### src/rtl/bus_sequencer.sv
// bus_sequencer
//   Two-cycle FETCH/EXEC control sequencer in front of the register file.
//   FETCH puts the ROM on dbus and latches the instruction byte. EXEC
//   enables one bus source and at most one load strobe, or performs a jump.
//   Byte 8'hFF halts the sequencer until reset.
//
//   Instruction byte: ir[7:6] source (00 A, 01 X, 10 ALU, 11 ROM immediate)
//                     ir[5:3] destination (000 A, 001 B, 010 X, 011 Q,
//                             100 jump, 101 jump if flagZ, 110 out, 111 nop)
//                     ir[2:0] ALU function
//
// Ports:
//   clk           system clock, rising edge
//   reset         synchronous, active-high; forces every strobe inactive
//   dbus[7:0]     shared data bus (instruction / immediate / jump target)
//   flagZ         ALU zero flag for the conditional jump
//   step          (SEQUENCER_SINGLE_STEP_EN only) releases one fetch
//   pc            ROM address
//   assertBarRom/A/X/Alu   active-low bus driver enables
//   triggerA/B/X/Q/Out     active-high load enables
//   aluOp[2:0]    ir[2:0]
//   halted        high in HALT
//
// Build option:
//   SEQUENCER_SINGLE_STEP_EN  adds the step input and the FETCH_WAIT state.
module bus_sequencer #(
    parameter int unsigned           PC_WIDTH = 8,
    parameter logic [PC_WIDTH-1:0]   RESET_PC = '0
) (
    input  logic                clk,
    input  logic                reset,
    input  logic [7:0]          dbus,
    input  logic                flagZ,
`ifdef SEQUENCER_SINGLE_STEP_EN
    input  logic                step,
`endif
    output logic [PC_WIDTH-1:0] pc,
    output logic                assertBarRom,
    output logic                assertBarA,
    output logic                assertBarX,
    output logic                assertBarAlu,
    output logic                triggerA,
    output logic                triggerB,
    output logic                triggerX,
    output logic                triggerQ,
    output logic                triggerOut,
    output logic [2:0]          aluOp,
    output logic                halted
);

`ifdef SEQUENCER_SINGLE_STEP_EN
    typedef enum logic [1:0] {FETCH, EXEC, HALT, FETCH_WAIT} seqState_t;
    localparam seqState_t FETCH_ENTRY = FETCH_WAIT;
`else
    typedef enum logic [1:0] {FETCH, EXEC, HALT} seqState_t;
    localparam seqState_t FETCH_ENTRY = FETCH;
`endif

    localparam logic [PC_WIDTH-1:0] PC_ONE = PC_WIDTH'(1);

    seqState_t         state;
    seqState_t         afterExec;
    logic [7:0]        ir;
    logic              srcImm;
    logic              jumpTaken;
    logic [PC_WIDTH-1:0] dbusPc;

    assign srcImm    = (ir[7:6] == 2'b11);
    assign jumpTaken = (ir[5:3] == 3'b100) || ((ir[5:3] == 3'b101) && flagZ);
    assign dbusPc    = PC_WIDTH'(dbus);

`ifdef SEQUENCER_SINGLE_STEP_EN
    // step sampled high at the end of EXEC goes straight to FETCH, so a
    // held step keeps the two-cycle instruction rate.
    assign afterExec = step ? FETCH : FETCH_WAIT;
`else
    assign afterExec = FETCH;
`endif

    always_ff @(posedge clk) begin
        if (reset) begin
            state <= FETCH_ENTRY;
            pc    <= RESET_PC;
            ir    <= '0;
        end else begin
            case (state)
`ifdef SEQUENCER_SINGLE_STEP_EN
                FETCH_WAIT: begin
                    if (step) state <= FETCH;
                end
`endif
                FETCH: begin
                    ir    <= dbus;
                    pc    <= pc + PC_ONE;
                    state <= (dbus == 8'hFF) ? HALT : EXEC;
                end
                EXEC: begin
                    // a taken jump wins over the immediate-operand increment
                    if (jumpTaken)
                        pc <= dbusPc;
                    else if (srcImm)
                        pc <= pc + PC_ONE;
                    state <= afterExec;
                end
                HALT: begin
                    state <= HALT;
                end
                default: begin
                    state <= FETCH_ENTRY;
                end
            endcase
        end
    end

    always_comb begin
        assertBarRom = 1'b1;
        assertBarA   = 1'b1;
        assertBarX   = 1'b1;
        assertBarAlu = 1'b1;
        triggerA     = 1'b0;
        triggerB     = 1'b0;
        triggerX     = 1'b0;
        triggerQ     = 1'b0;
        triggerOut   = 1'b0;
        halted       = 1'b0;
        aluOp        = ir[2:0];
        if (!reset) begin
            case (state)
                FETCH: assertBarRom = 1'b0;
                EXEC: begin
                    case (ir[7:6])
                        2'b00:   assertBarA   = 1'b0;
                        2'b01:   assertBarX   = 1'b0;
                        2'b10:   assertBarAlu = 1'b0;
                        default: assertBarRom = 1'b0;
                    endcase
                    case (ir[5:3])
                        3'b000:  triggerA   = 1'b1;
                        3'b001:  triggerB   = 1'b1;
                        3'b010:  triggerX   = 1'b1;
                        3'b011:  triggerQ   = 1'b1;
                        3'b110:  triggerOut = 1'b1;
                        default: ;
                    endcase
                end
                HALT: halted = 1'b1;
                default: ;
            endcase
        end
    end

endmodule
### config.mk
export PLATFORM = ihp-sg13g2
export DESIGN_NAME = bus_sequencer
export DESIGN_NICKNAME = d
export VERILOG_FILES = /design/src/rtl/bus_sequencer.sv
export SDC_FILE = /design/constraint.sdc
export NUM_CORES = 1
export LEC_CHECK = 0
export ABC_AREA = 1
export ABC_CLOCK_PERIOD_IN_PS = 1390
export BUFFER_PORTS_ARGS = -buffer_cell sg13g2_buf_2
export CAP_MARGIN = 40
export CELL_PAD_IN_SITES_DETAIL_PLACEMENT = 1
export CELL_PAD_IN_SITES_GLOBAL_PLACEMENT = 2
export CORE_UTILIZATION = 32
export CTS_BUF_LIST = sg13g2_buf_8
export DETAILED_ROUTE_END_ITERATION = 8
export PLACE_DENSITY = 0.8
export SYNTH_ARGS = -nofsm -noshare
export SYNTH_HDL_FRONTEND = slang
export SYNTH_SLANG_ARGS = --single-unit
### constraint.sdc
create_clock -name clk -period 1.39 [get_ports clk]
set_clock_uncertainty 0.15 [all_clocks]
set_input_delay 0 -clock clk [delete_from_list [all_inputs] [get_ports clk]]
set_output_delay 0 -clock clk [all_outputs]
set_load 0.02 [all_outputs]
### ihp-sg13g2_excerpts/config.mk
# Some lines of ihp-sg13g2/config.mk
# A value set with ?= is a default, which the design's own settings replace.
export DONT_USE_CELLS += \
sg13g2_lgcp_1 \
sg13g2_sighold \
sg13g2_slgcp_1 \
sg13g2_dfrbp_2
export IO_PLACER_V ?= Metal2
export IO_PLACER_H ?= Metal3
export CORE_MARGIN ?= 17.5
export PLACE_DENSITY ?= 0.65
export MIN_ROUTING_LAYER    ?= Metal2
export MAX_ROUTING_LAYER    ?= Metal5
### ihp-sg13g2_excerpts/tech.lef
# Some lines of ihp-sg13g2/lef/sg13g2_tech.lef
LAYER Metal2
  TYPE ROUTING ;
  DIRECTION VERTICAL ;
  PITCH 0.48 ;
  WIDTH 0.20 ;
END Metal2
LAYER Metal3
  TYPE ROUTING ;
  DIRECTION HORIZONTAL ;
  PITCH 0.42 ;
  WIDTH 0.20 ;
END Metal3
LAYER Metal4
  TYPE ROUTING ;
  DIRECTION VERTICAL ;
  PITCH 0.48 ;
  WIDTH 0.20 ;
END Metal4
LAYER Metal5
  TYPE ROUTING ;
  DIRECTION HORIZONTAL ;
  PITCH 0.42 ;
  WIDTH 0.20 ;
END Metal5
# Some lines of ihp-sg13g2/lef/sg13g2_stdcell.lef
SITE CoreSite
  CLASS CORE ;
  SIZE 0.48 BY 3.78 ;
END CoreSite
### ihp-sg13g2_excerpts/setRC.tcl
# Some lines of ihp-sg13g2/setRC.tcl
# kohm/um and pF/um, for estimates until the routed wires are extracted.
set_layer_rc -layer Metal2 -resistance 2.53519E-03 -capacitance 1.69121E-04
set_layer_rc -layer Metal3 -resistance 1.54329E-03 -capacitance 1.82832E-04
set_layer_rc -layer Metal4 -resistance 6.31424E-04 -capacitance 1.66454E-04
set_layer_rc -layer Metal5 -resistance 6.84051E-04 -capacitance 8.57431E-05
set_wire_rc -signal -resistance 2.07259E-03 -capacitance 1.73072E-04
set_wire_rc -clock -resistance 2.48603E-03 -capacitance 1.44812E-04
### ihp-sg13g2_excerpts/cells.lib
/* Parts of the Liberty data used for synthesis and timing (excerpt, values as in the source). It
   holds, for a selection of cell families, the type with the most total area after synthesis of the
   first run. Some cells of the worst setup path after layout of the first run are included. Delay
   tables are given for some arcs of that path, cut to the rows and columns near its slews and
   loads. Other cells, attributes and tables are omitted. */
/* ihp-sg13g2/lib/sg13g2_stdcell_typ_1p20V_25C.lib */
library (sg13g2_stdcell_typ_1p20V_25C) {
  delay_model : table_lookup;
  capacitive_load_unit (1,pf);
  leakage_power_unit : "1pW";
  time_unit : "1ns";
  voltage_unit : "1V";
  nom_temperature : 25;
  nom_voltage : 1.2;
  operating_conditions (sg13g2_stdcell_typ_1p20V_25C) {
    process : 1;
    temperature : 25;
    voltage : 1.2;
  }
  lu_table_template (TIMING_DELAY_7x7ds1) {
    variable_1 : input_net_transition;
    variable_2 : total_output_net_capacitance;
  }
  cell (sg13g2_a21oi_1) {
    area : 9.072;
    cell_leakage_power : 114.477;
    pin (Y) {
      direction : "output";
      function : "!((A1*A2)+B1)";
      max_capacitance : 0.3;
      timing () {
        related_pin : "A1";
        timing_sense : negative_unate;
        timing_type : combinational;
        cell_fall (TIMING_DELAY_7x7ds1) {
          index_1 ("0.0186, 0.0966");
          index_2 ("0.001, 0.0234");
          values ( \
            "0.0394872, 0.134277", \
            "0.0686326, 0.176287" \
          );
        }
      }
    }
    pin (A1) {
      direction : "input";
      capacitance : 0.00301392;
    }
    pin (A2) {
      direction : "input";
      capacitance : 0.00304949;
    }
    pin (B1) {
      direction : "input";
      capacitance : 0.00287829;
    }
  }
  cell (sg13g2_buf_1) {
    area : 7.2576;
    pin (X) {
      direction : "output";
      function : "A";
      max_capacitance : 0.3;
      timing () {
        related_pin : "A";
        timing_sense : positive_unate;
        timing_type : combinational;
        cell_rise (TIMING_DELAY_7x7ds1) {
          index_1 ("0.0186, 0.0966, 0.174, 0.3294");
          index_2 ("0.001, 0.0234, 0.039");
          values ( \
            "0.0497009, 0.115315, 0.158891", \
            "0.0829743, 0.149228, 0.192875", \
            "0.103788, 0.170779, 0.214343", \
            "0.132908, 0.202704, 0.246186" \
          );
        }
      }
    }
    pin (A) {
      direction : "input";
      capacitance : 0.00226339;
    }
  }
  cell (sg13g2_dfrbpq_1) {
    area : 48.9888;
    cell_leakage_power : 510.516;
    pin (Q) {
      direction : "output";
      function : "IQ";
      max_capacitance : 0.3;
      timing () {
        related_pin : "CLK";
        timing_sense : non_unate;
        timing_type : rising_edge;
        cell_rise (TIMING_DELAY_7x7ds1) {
          index_1 ("0.0186, 0.0966, 0.174");
          index_2 ("0.001, 0.0234, 0.039");
          values ( \
            "0.156312, 0.221556, 0.264872", \
            "0.193883, 0.259702, 0.303134", \
            "0.219552, 0.28525, 0.328671" \
          );
        }
      }
    }
    pin (CLK) {
      direction : "input";
      capacitance : 0.00276968;
    }
    pin (D) {
      direction : "input";
      capacitance : 0.00141962;
    }
    pin (RESET_B) {
      direction : "input";
      capacitance : 0.00508666;
    }
    ff (IQ,IQN) {
      clear : "RESET_B'";
      clocked_on : "CLK";
      next_state : "D";
    }
  }
  cell (sg13g2_inv_4) {
    area : 10.8864;
    pin (Y) {
      direction : "output";
      function : "!(A)";
      max_capacitance : 1.2;
      timing () {
        related_pin : "A";
        timing_sense : negative_unate;
        timing_type : combinational;
        cell_fall (TIMING_DELAY_7x7ds1) {
          index_1 ("0.0186, 0.0966");
          index_2 ("0.001, 0.0936, 0.156");
          values ( \
            "0.0162646, 0.0721143, 0.106943", \
            "0.0319803, 0.117677, 0.155566" \
          );
        }
      }
    }
    pin (A) {
      direction : "input";
      capacitance : 0.0112211;
    }
  }
  cell (sg13g2_nand2_1) {
    area : 7.2576;
    cell_leakage_power : 81.2456;
    pin (Y) {
      direction : "output";
      function : "!(A*B)";
      max_capacitance : 0.3;
    }
    pin (A) {
      direction : "input";
      capacitance : 0.00288593;
    }
    pin (B) {
      direction : "input";
      capacitance : 0.00297812;
    }
  }
  cell (sg13g2_nor2_2) {
    area : 10.8864;
    pin (Y) {
      direction : "output";
      function : "!(A+B)";
      max_capacitance : 0.3;
      timing () {
        related_pin : "B";
        timing_sense : negative_unate;
        timing_type : combinational;
        cell_rise (TIMING_DELAY_7x7ds1) {
          index_1 ("0.0186, 0.0966");
          index_2 ("0.0234, 0.039");
          values ( \
            "0.0993172, 0.144975", \
            "0.133242, 0.179925" \
          );
        }
      }
    }
    pin (A) {
      direction : "input";
      capacitance : 0.00580332;
    }
    pin (B) {
      direction : "input";
      capacitance : 0.00560432;
    }
  }
  cell (sg13g2_o21ai_1) {
    area : 9.072;
    cell_leakage_power : 126.64;
    pin (Y) {
      direction : "output";
      function : "!((A1+A2)*B1)";
      max_capacitance : 0.3;
    }
    pin (A1) {
      direction : "input";
      capacitance : 0.00337155;
    }
    pin (A2) {
      direction : "input";
      capacitance : 0.0033406;
    }
    pin (B1) {
      direction : "input";
      capacitance : 0.00320963;
    }
  }
}
### The excerpt's cells in the synthesized netlist of the first run

Instances and area:

| cell | number | total area (µm²) |
|---|---|---|
| dfrbpq_1 | 18 | 881.8 |
| nand2_1 | 23 | 166.9 |
| o21ai_1 | 17 | 154.2 |
| a21oi_1 | 14 | 127.0 |
| nor2_2 | 5 | 54.4 |
| buf_1 | 5 | 36.3 |
| inv_4 | 1 | 10.9 |
| types not in the excerpt (13) | 61 | 489.9 |
| all cells | 144 | 1921.4 |

### Worst setup path after layout of the first run, arc by arc

With extracted wires. A load is pins plus wire; the timer also models wire resistance, so a delay can differ from the table's value at that load.

| launch | value |
|---|---|
| path type | register to register |
| launch clock arrival | 0.1389 ns |

Arc by arc:

| cell | arc | transitions | input wire delay (ns) | input slew (ns) | fanout | load capacitance (pF) | cell delay (ns) | output arrival (ns) |
|---|---|---|---|---|---|---|---|---|
| dfrbpq_1 | CLK to Q | rise to rise | 0.0000 | 0.0252 | 3 | 0.0201 | 0.2151 | 0.3540 |
| inv_4 | A to Y | rise to fall | 0.0002 | 0.0891 | 3 | 0.0124 | 0.0406 | 0.3948 |
| o21ai_1 | A1 to Y | fall to rise | 0.0001 | 0.0267 | 3 | 0.0186 | 0.1928 | 0.5878 |
| nor2_2 | A to Y | rise to fall | 0.0002 | 0.2103 | 1 | 0.0064 | 0.0825 | 0.6705 |
| nor2_2 | B to Y | fall to rise | 0.0001 | 0.0536 | 7 | 0.0359 | 0.1511 | 0.8217 |
| buf_1 | A to X | rise to rise | 0.0008 | 0.1624 | 3 | 0.0153 | 0.1432 | 0.9656 |
| a21oi_1 | A1 to Y | rise to fall | 0.0001 | 0.0725 | 1 | 0.0041 | 0.0738 | 1.0396 |
| nor3_1 | B to Y | fall to rise | 0.0000 | 0.0521 | 1 | 0.0028 | 0.0985 | 1.1382 |

| end of the path | value |
|---|---|
| arrival | 1.1382 ns |
| data required time | 1.2488 ns |
| slack | 0.1107 ns |

==> results_dict.tcl, run 1 <==
set metrics [dict create \
    antenna_cells 0 \
    nNetsFinal 219 \
    rsz0062_at_grt "false" \
    numCtsBuffers 5 \
    multiInputGateArea_um2 846 \
    final_cells 208 \
    dp_hpwl_um 3550 \
    r2r-start "ir[6]$_SDFFE_PP0P_" \
    wl_um 4480 \
    overflow 0 \
    place_ws_ps 147 \
    yosysTopAreaCell "dfrbpq_1" \
    cp_max_fo 7 \
    crit_required_ps 1250 \
    drive_gt1_frac 0.250 \
    cpPeakStageDelay_ps 220 \
    ys.flop_type "dfrbpq_1" \
    drv_fanout 0 \
    route.detailed.drc 0 \
    dieArea_um2 12700 \
    grt_max_degree 9 \
    holdCritStartpoint "state[0]$_SDFF_PP0_" \
    io_pins 32 \
    status "completed" \
    path_clk_slew_ps 30 \
    first_iter_violations 64 \
    crit_path_end_kind "register" \
    synth_seq_cells 18 \
    viasPerCell 5.23 \
    min_period_ps 1280 \
    yosysMostFrequentCell "nand2_1" \
    max-cap-violations 0 \
    path_cells "inv_4 > o21ai_1 > nor2_2 > nor2_2 > buf_1 > a21oi_1 > nor3_1" \
    fmax_mhz 782 \
    syn_inst 144 \
    finalCritPeriodShare 0.920 \
    finalMaxSlewViolations 0 \
    routabilityCongestion 0.473 \
    postCtsSetupBuffers 0 \
    regArea_um2 882 \
    clock_latency_ps 140 \
    r2r_slack_ps 110 \
    cp.arrival_ps 1140 \
    vias 1088 \
    n_tap_cell 0 \
    start_util 0.331 \
    worstMarginPinSlew_ps 210 \
    cts_htree_levels 2 \
    grt_first_pass_wirelength_um 7550 \
    setup_violations 0 \
    cp-start-kind "register" \
    core_um2 5810 \
    final_antenna_net_count 0 \
    cts_root_buf "buf_8" \
    post_drt_wl_per_cell_um 21.6 \
    crit_top_cell "nor2_2" \
    critPathKind "register to register" \
    worstReg2RegEnd "pc[2]$_SDFFE_PP0P_" \
    final.setup.worst_slack_ps 111 \
    die_w_um 112 \
    clock-sinks 18 \
    portBuffers 31 \
    yosysUniqueCellTypes 20 \
    yosysWarnings 1 \
    crit_slowest_cell "dfrbpq_1" \
    leakage_nw 191 \
    relSlewSlack 0.916 \
    drt_pre_antenna_iters 4 \
    cts_tree "done" \
    antenna_found_initial 0 \
    seq_area_frac_synth 0.459 \
    nFillCells 452 \
    rows 20 \
    power_density_nw_per_um2 517 \
    ys_top_cells_by_count "nand2_1 (23), dfrbpq_1 (18), inv_1 (17), o21ai_1 (17), a21oi_1 (14)" \
    tns_ps 0 \
    dpl.cell_count 192 \
    peakVddDrop_mv 3.21 \
    min_path_type "register to register" \
    area_delta_synth_final_pct 35.3 \
    min_to "state[0]$_SDFF_PP0_" \
    ff2ff_path_depth 7 \
    hold_violations 0 \
    synth.top_cell.area_share 0.459 \
    postSynthAreaPerCell_um2 13.3 \
    grt_usage 0.0547 \
    grt_pass1_vias 1222 \
    syn-cell-area_um2 1920 \
    holdPathStages 1 \
    fp.dieH_um 112 \
    synth.top_cells.by_area "dfrbpq_1 (46%), nand2_1 (8.7%), o21ai_1 (8.0%), a21oi_1 (6.6%), inv_1 (4.8%)" \
    clockBufferDepth 2 \
]
==> power breakdown <==
| group | internal (W) | switching [W] | total, W |
|---|---|---|---|
| Clock | 0.000269 | 0.000147 | 0.000416 |
| Combinational | 0.0000660 | 0.0000991 | 0.000165 |
| Sequential | 0.000743 | 0.0000198 | 0.000763 |
==> area by class of cell <==
type | instances | share of cell area
clock inverter | 2 | 0.00419
clock buffer | 5 | 0.0454
inverter | 23 | 0.0544
sequential | 18 | 0.339
tie | 18 | 0.0502
timing repair buffer | 46 | 0.181
multi-input combinational | 96 | 0.325
==> layout by cell type, fill, tap and decap left out, types with 2 or more instances in the layout <==
cell type,instances
a21oi_1,14
buf_1,6
buf_2,31
buf_8,5
dfrbpq_1,18
dlygate4sd3_1,9
inv_1,18
inv_2,6
nand2_1,23
nand3_1,7
nand4_1,2
nor2_1,9
nor2_2,6
nor2b_1,4
nor3_1,10
o21ai_1,17
tiehi,18
==> timing repair <==
| action | CTS | global route |
|---|---|---|
| hold endpoints to repair | 14 | 0 |
| hold buffers | 9 | 0 |
| gates resized for setup | 0 | 2 |
| setup endpoints to repair | 0 | 5 |
==> sequential cells by signal (all words and copies together) (netlist names) <==
register / flops
ir: 8
state: 2
pc: 8
==> cells by family (layout without fill, tap and decap cells) <==
kind of cell | after synthesis | count (layout) | synth area share
simple gates | 65 | 65 | 0.292
compound gates | 31 | 31 | 0.146
flops | 18 | 18 | 0.459
buf+inv | 29 | 76 | 0.0992
other cells | 1 | 18 | 0.00378
==> layer usage <==
layer	GRT usage	up-vias	wire length, um
Metal4	0	0	14
Metal2	0.144	489	2610
Metal5	0	-	0
Metal1	-	593	-
Metal3	0.0826	6	1860
==> per-stage QoR <==
step | utilization | power [W] | hold WS (ps) | instance area, um^2
CTS | 0.447 | 0.00136 | 156 | 2590
finish | 0.448 | 0.00134 | 152 | 2600
detailed placement | 0.399 | 0.000917 | 38.3 | 2320
global route | 0.448 | 0.00141 | 170 | 2600
floorplan | - | 0.000859 | -51.3 | 2040
global placement | 0.399 | 0.000914 | 38.9 | 2320
==> how the worst max path moves through the flow <==
stage | startpoint | to | slack, ps | cells past startpoint
final | ir[6]$_SDFFE_PP0P_ | pc[2]$_SDFFE_PP0P_ | 110 | 7
after CTS | state[0]$_SDFF_PP0_ | triggerX | 30 | 7
after detailed placement | ir[6]$_SDFFE_PP0P_ | pc[2]$_SDFFE_PP0P_ | 150 | 7
after floorplan | pc[0]$_SDFFE_PP0P_ | pc[6]$_SDFFE_PP0P_ | 310 | 8
after global placement | ir[6]$_SDFFE_PP0P_ | pc[2]$_SDFFE_PP0P_ | 160 | 7
after global routing | ir[6]$_SDFFE_PP0P_ | pc[2]$_SDFFE_PP0P_ | 3 | 7
==> critical path: cells and delay by family (launching register included) <==
family	cells	cell delay (ps)
AND/OR/NAND/NOR	3	330
flip-flops	1	220
buffers and inverters	2	180
AO/OA/AOI/OAI	2	260
No activity file was read; power rests on OpenSTA's default activity.
==> inputs of run 2 (changes only) <==
- CORE_UTILIZATION: 32 -> 31
- CTS_BUF_LIST: sg13g2_buf_8 -> not set
- PLACE_DENSITY: 0.8 -> 0.78
- REMOVE_ABC_BUFFERS: not set -> 1
==> results_dict.tcl, run 2 (same netlist as run 1, synthesis figures left out) <==
set metrics [dict create \
    finalCritPeriodShare 0.920 \
    area_delta_synth_final_pct 35.0 \
    drv_fanout 0 \
    vias 1097 \
    worstMarginPinSlew_ps 192 \
    power_density_nw_per_um2 460 \
    drt_pre_antenna_iters 4 \
    tns_ps 0 \
    holdPathStages 8 \
    min_period_ps 1280 \
    final.setup.worst_slack_ps 111 \
    rsz0062_at_grt "false" \
    combinationalPowerShare 0.140 \
    clock_latency_ps 190 \
    io_pins 32 \
    crit_path_end_kind "register" \
    sw_frac_of_total 0.208 \
    start_util 0.325 \
    fmax_mhz 782 \
    antenna_cells 0 \
    mostFrequentLayoutCell "buf_2" \
    cp_max_fo 5 \
    hold_violations 0 \
    path_clk_slew_ps 40 \
    n_tap_cell 0 \
    final_cell_mix "buf_2 (32), nand2_1 (22), inv_1 (19)" \
    final_cells 213 \
    rows 20 \
    r2r_slack_ps 110 \
    relSlewSlack 0.923 \
    overflow 0 \
    grt_first_pass_wirelength_um 7090 \
    status "completed" \
    largestRegisters "ir: 8 flops, pc: 8 flops, state: 2 flops" \
    holdCritStartpoint "flagZ" \
    fin_util 0.439 \
    whs_ps 147 \
    critPathKind "register to register" \
    nNetsFinal 224 \
    first_iter_violations 64 \
    clockBufferDepth 2 \
    cp.arrival_ps 1190 \
    wl_um 4570 \
    portBuffers 31 \
    power.internal_w 0.000945 \
    final_antenna_net_count 0 \
    drive_gt1_frac 0.249 \
    switchingPower_w 0.000248 \
    cts_htree_levels 2 \
    route.detailed.drc 0 \
    fp.dieH_um 114 \
    dp_hpwl_um 3700 \
    setup_violations 0 \
    setup.worst_path.start "ir[3]$_SDFFE_PP0P_" \
    leakage_nw 199 \
    ff2ff_path_depth 7 \
    clkPwrFrac 0.223 \
    place_ws_ps 74.0 \
    grt_max_degree 9 \
    antenna_found_initial 0 \
    viasPerCell 5.15 \
    dieArea_um2 12900 \
    cts_tree "done" \
    core_um2 5910 \
    seqPwrFrac 0.637 \
    cts_root_buf "buf_4" \
    finalMaxSlewViolations 0 \
    min_to "pc[4]$_SDFFE_PP0P_" \
    routabilityCongestion 0.505 \
    grt_usage 0.0515 \
    peakVddDrop_mv 3.25 \
    max-cap-violations 0 \
    clock-sinks 18 \
    numCtsBuffers 5 \
    crit_required_ps 1300 \
    post_drt_wl_per_cell_um 21.5 \
    cp-start-kind "register" \
    grt_pass1_vias 1157 \
    dpl.cell_count 192 \
    r2r-start "ir[3]$_SDFFE_PP0P_" \
    die_w_um 114 \
    min_path_type "input port to register" \
    worstReg2RegEnd "pc[2]$_SDFFE_PP0P_" \
]
run 2: cell types whose count changed in the layout (fill, tap and decap cells not counted), sizes merged:
cell | before | now
buf | 42 | 47
run 2: layer usage:
metal / part of all wire / vias up / GRT usage / wire length (um)
Metal4: 0.027 / 0 / 0.00413 / 122
Metal2: 0.53 / 481 / 0.122 / 2430
Metal5: 0 / - / 0 / 0
Metal1: - / 598 / - / -
Metal3: 0.44 / 18 / 0.0842 / 2020
run 2: power by group through the flow:
stage | Sequential [W] | Clock (W) | Combinational (W)
after floorplan | 0.000776 | 0 | 0.0000763
after global placement | 0.000767 | 0 | 0.000146
after detailed placement | 0.000768 | 0 | 0.000150
after CTS | 0.000760 | 0.000276 | 0.000166
after global routing | 0.000763 | 0.000305 | 0.000188
final | 0.000760 | 0.000266 | 0.000167
run 2: critical path, stage by stage (launching register included):
cell      delay (ps)
dfrbpq_1         230
inv_2             60
o21ai_1          180
nor2_2           120
buf_1            120
o21ai_1          140
nor2b_1           60
nor3_1            80
run 2: final cells by class:
cell class,count,area [um^2]
Timing Repair Buffer,51,510
Inverter,23,140
Clock buffer,5,72.6
Fill cell,450,3320
Multi-Input combinational cell,96,849
Sequential cell,18,882
Tie cell,18,131
Clock inverter,2,10.9
run 2: metrics by stage:
stage / power (W) / area [um^2]
after floorplan: 0.000852 / 1990
after global placement: 0.000913 / 2320
after detailed placement: 0.000919 / 2320
after CTS: 0.00120 / 2550
after global routing: 0.00126 / 2590
final: 0.00119 / 2590
run 2: worst max path at each step:
stage	endpoint	slack, ps	cells past startpoint
3_5_place_dp	pc[2]$_SDFFE_PP0P_	70	9
2_1_floorplan	pc[6]$_SDFFE_PP0P_	310	8
4_1_cts	pc[2]$_SDFFE_PP0P_	60	9
5_1_grt	pc[2]$_SDFFE_PP0P_	4	9
6_report	pc[2]$_SDFFE_PP0P_	110	7
3_3_place_gp	pc[2]$_SDFFE_PP0P_	130	9
run 2: what timing repair did:
| action | 4_1_cts | 5_1_grt |
|---|---|---|
| hold endpoints to repair | 17 | 0 |
| endpoints found under the setup margin | 0 | 10 |
| hold buffers | 9 | 0 |
| gates resized for setup | 0 | 3 |
| setup buffers | 0 | 5 |
==> inputs of run 3 (changes only) <==
- CELL_PAD_IN_SITES_DETAIL_PLACEMENT: 1 -> 0
==> results_dict.tcl, run 3 (same netlist as run 1, synthesis figures left out) <==
set metrics [dict create \
    overflow 0 \
    place_ws_ps 113 \
    start_util 0.325 \
    leakage_nw 219 \
    cts_tree "done" \
    critPathKind "input port to register" \
    clock-sinks 18 \
    grt_first_pass_wirelength_um 6700 \
    grt_usage 0.0484 \
    tns_ps 0 \
    dp_hpwl_um 3390 \
    n_tap_cell 0 \
    mostFrequentLayoutCell "buf_2" \
    setup_violations 0 \
    final_cell_mix "buf_2 (32), nand2_1 (22), inv_1 (19)" \
    clockBufferDepth 2 \
    drv_fanout 0 \
    core_um2 5910 \
    clock_latency_ps 190 \
    path_clk_slew_ps 40 \
    antenna_found_initial 0 \
    largestRegisters "ir: 8 flops, pc: 8 flops, state: 2 flops" \
    wl_um 4170 \
    min_period_ps 1320 \
    status "completed" \
    peakVddDrop_mv 2.63 \
    drive_gt1_frac 0.252 \
    cp_max_fo 2 \
    worstMarginPinSlew_ps 184 \
    ff2ff_path_depth 7 \
    routabilityCongestion 0.505 \
    vias 1065 \
    dieArea_um2 12900 \
    regArea_um2 882 \
    route.detailed.drc 0 \
    io_pins 32 \
    hold_violations 0 \
    crit_path_end_kind "register" \
    cts_htree_levels 2 \
    cts_root_buf "buf_4" \
    grt_max_degree 9 \
    viasPerCell 5.07 \
    die_w_um 114 \
    fp.dieH_um 114 \
    multiInputGateArea_um2 849 \
    cp.arrival_ps 1240 \
    cp-start-kind "input port" \
    area_delta_synth_final_pct 34.4 \
    numCtsBuffers 5 \
    power_density_nw_per_um2 458 \
    final.setup.worst_slack_ps 71.4 \
    finalMaxSlewViolations 0 \
    relSlewSlack 0.927 \
    finalCritPeriodShare 0.949 \
    fin_area_um2 2580 \
    rows 20 \
    portBuffers 31 \
    drt_pre_antenna_iters 4 \
    dpl_cell_area_um2 2320 \
    first_iter_violations 70 \
    grt_pass1_vias 1122 \
    post_drt_wl_per_cell_um 19.9 \
    rsz0062_at_grt "false" \
    nFillCells 385 \
    whs_ps 151 \
    min_path_type "input port to register" \
    fmax_mhz 758 \
    nNetsFinal 221 \
    crit_required_ps 1310 \
    antenna_cells 0 \
    final_antenna_net_count 0 \
    holdPathStages 8 \
    max-cap-violations 0 \
]
run 3: area by class of cell:
type	count	area share
timing repair buffer	48	0.193
clock inverter	2	0.00422
multi-input combinational	96	0.329
clock buffer	5	0.0281
sequential	18	0.342
tie	18	0.0506
inverter	23	0.0541
run 3: path summary, 6_finish.rpt:
check,startpoint,endpoint,slack (ps)
setup / recovery,dbus[7],state[1]$_SDFF_PP0_,70
hold / removal,flagZ,pc[4]$_SDFFE_PP0P_,150
setup reg to reg,ir[3]$_SDFFE_PP0P_,pc[2]$_SDFFE_PP0P_,130
hold reg to reg,pc[2]$_SDFFE_PP0P_,pc[2]$_SDFFE_PP0P_,160
run 3: power breakdown:
group	switching [W]	internal (W)
sequential	0.0000191	0.000741
clock	0.000122	0.000136
combinational	0.0000976	0.0000672
run 3: worst max-delay path, cell delays in order:
cell and delay, ps:
dlygate4sd3_1 350, buf_2 80, nand4_1 170, o21ai_1 150, dlygate4sd3_1 400, and3_1 100
run 3: routing by layer:
layer | up-vias | track usage | routed length [um]
Metal2 | 453 | 0.111 | 2060
Metal1 | 593 | - | -
Metal4 | 0 | 0.00263 | 131
Metal5 | - | 0 | 0
Metal3 | 19 | 0.0834 | 1990
run 3: what timing repair did:
action,in CTS,in global routing
hold buffers,10,0
gates resized for setup,0,3
endpoints found under the setup margin,0,9
hold endpoints to repair,17,0
setup buffers,0,1
run 3: through the flow:
step                cells  utilization  power [W]
floorplan             155            -   0.000852
global placement      192        0.392   0.000913
detailed placement    192        0.392   0.000916
CTS                   209        0.434    0.00120
global route          210        0.437    0.00125
finish                210        0.437    0.00118
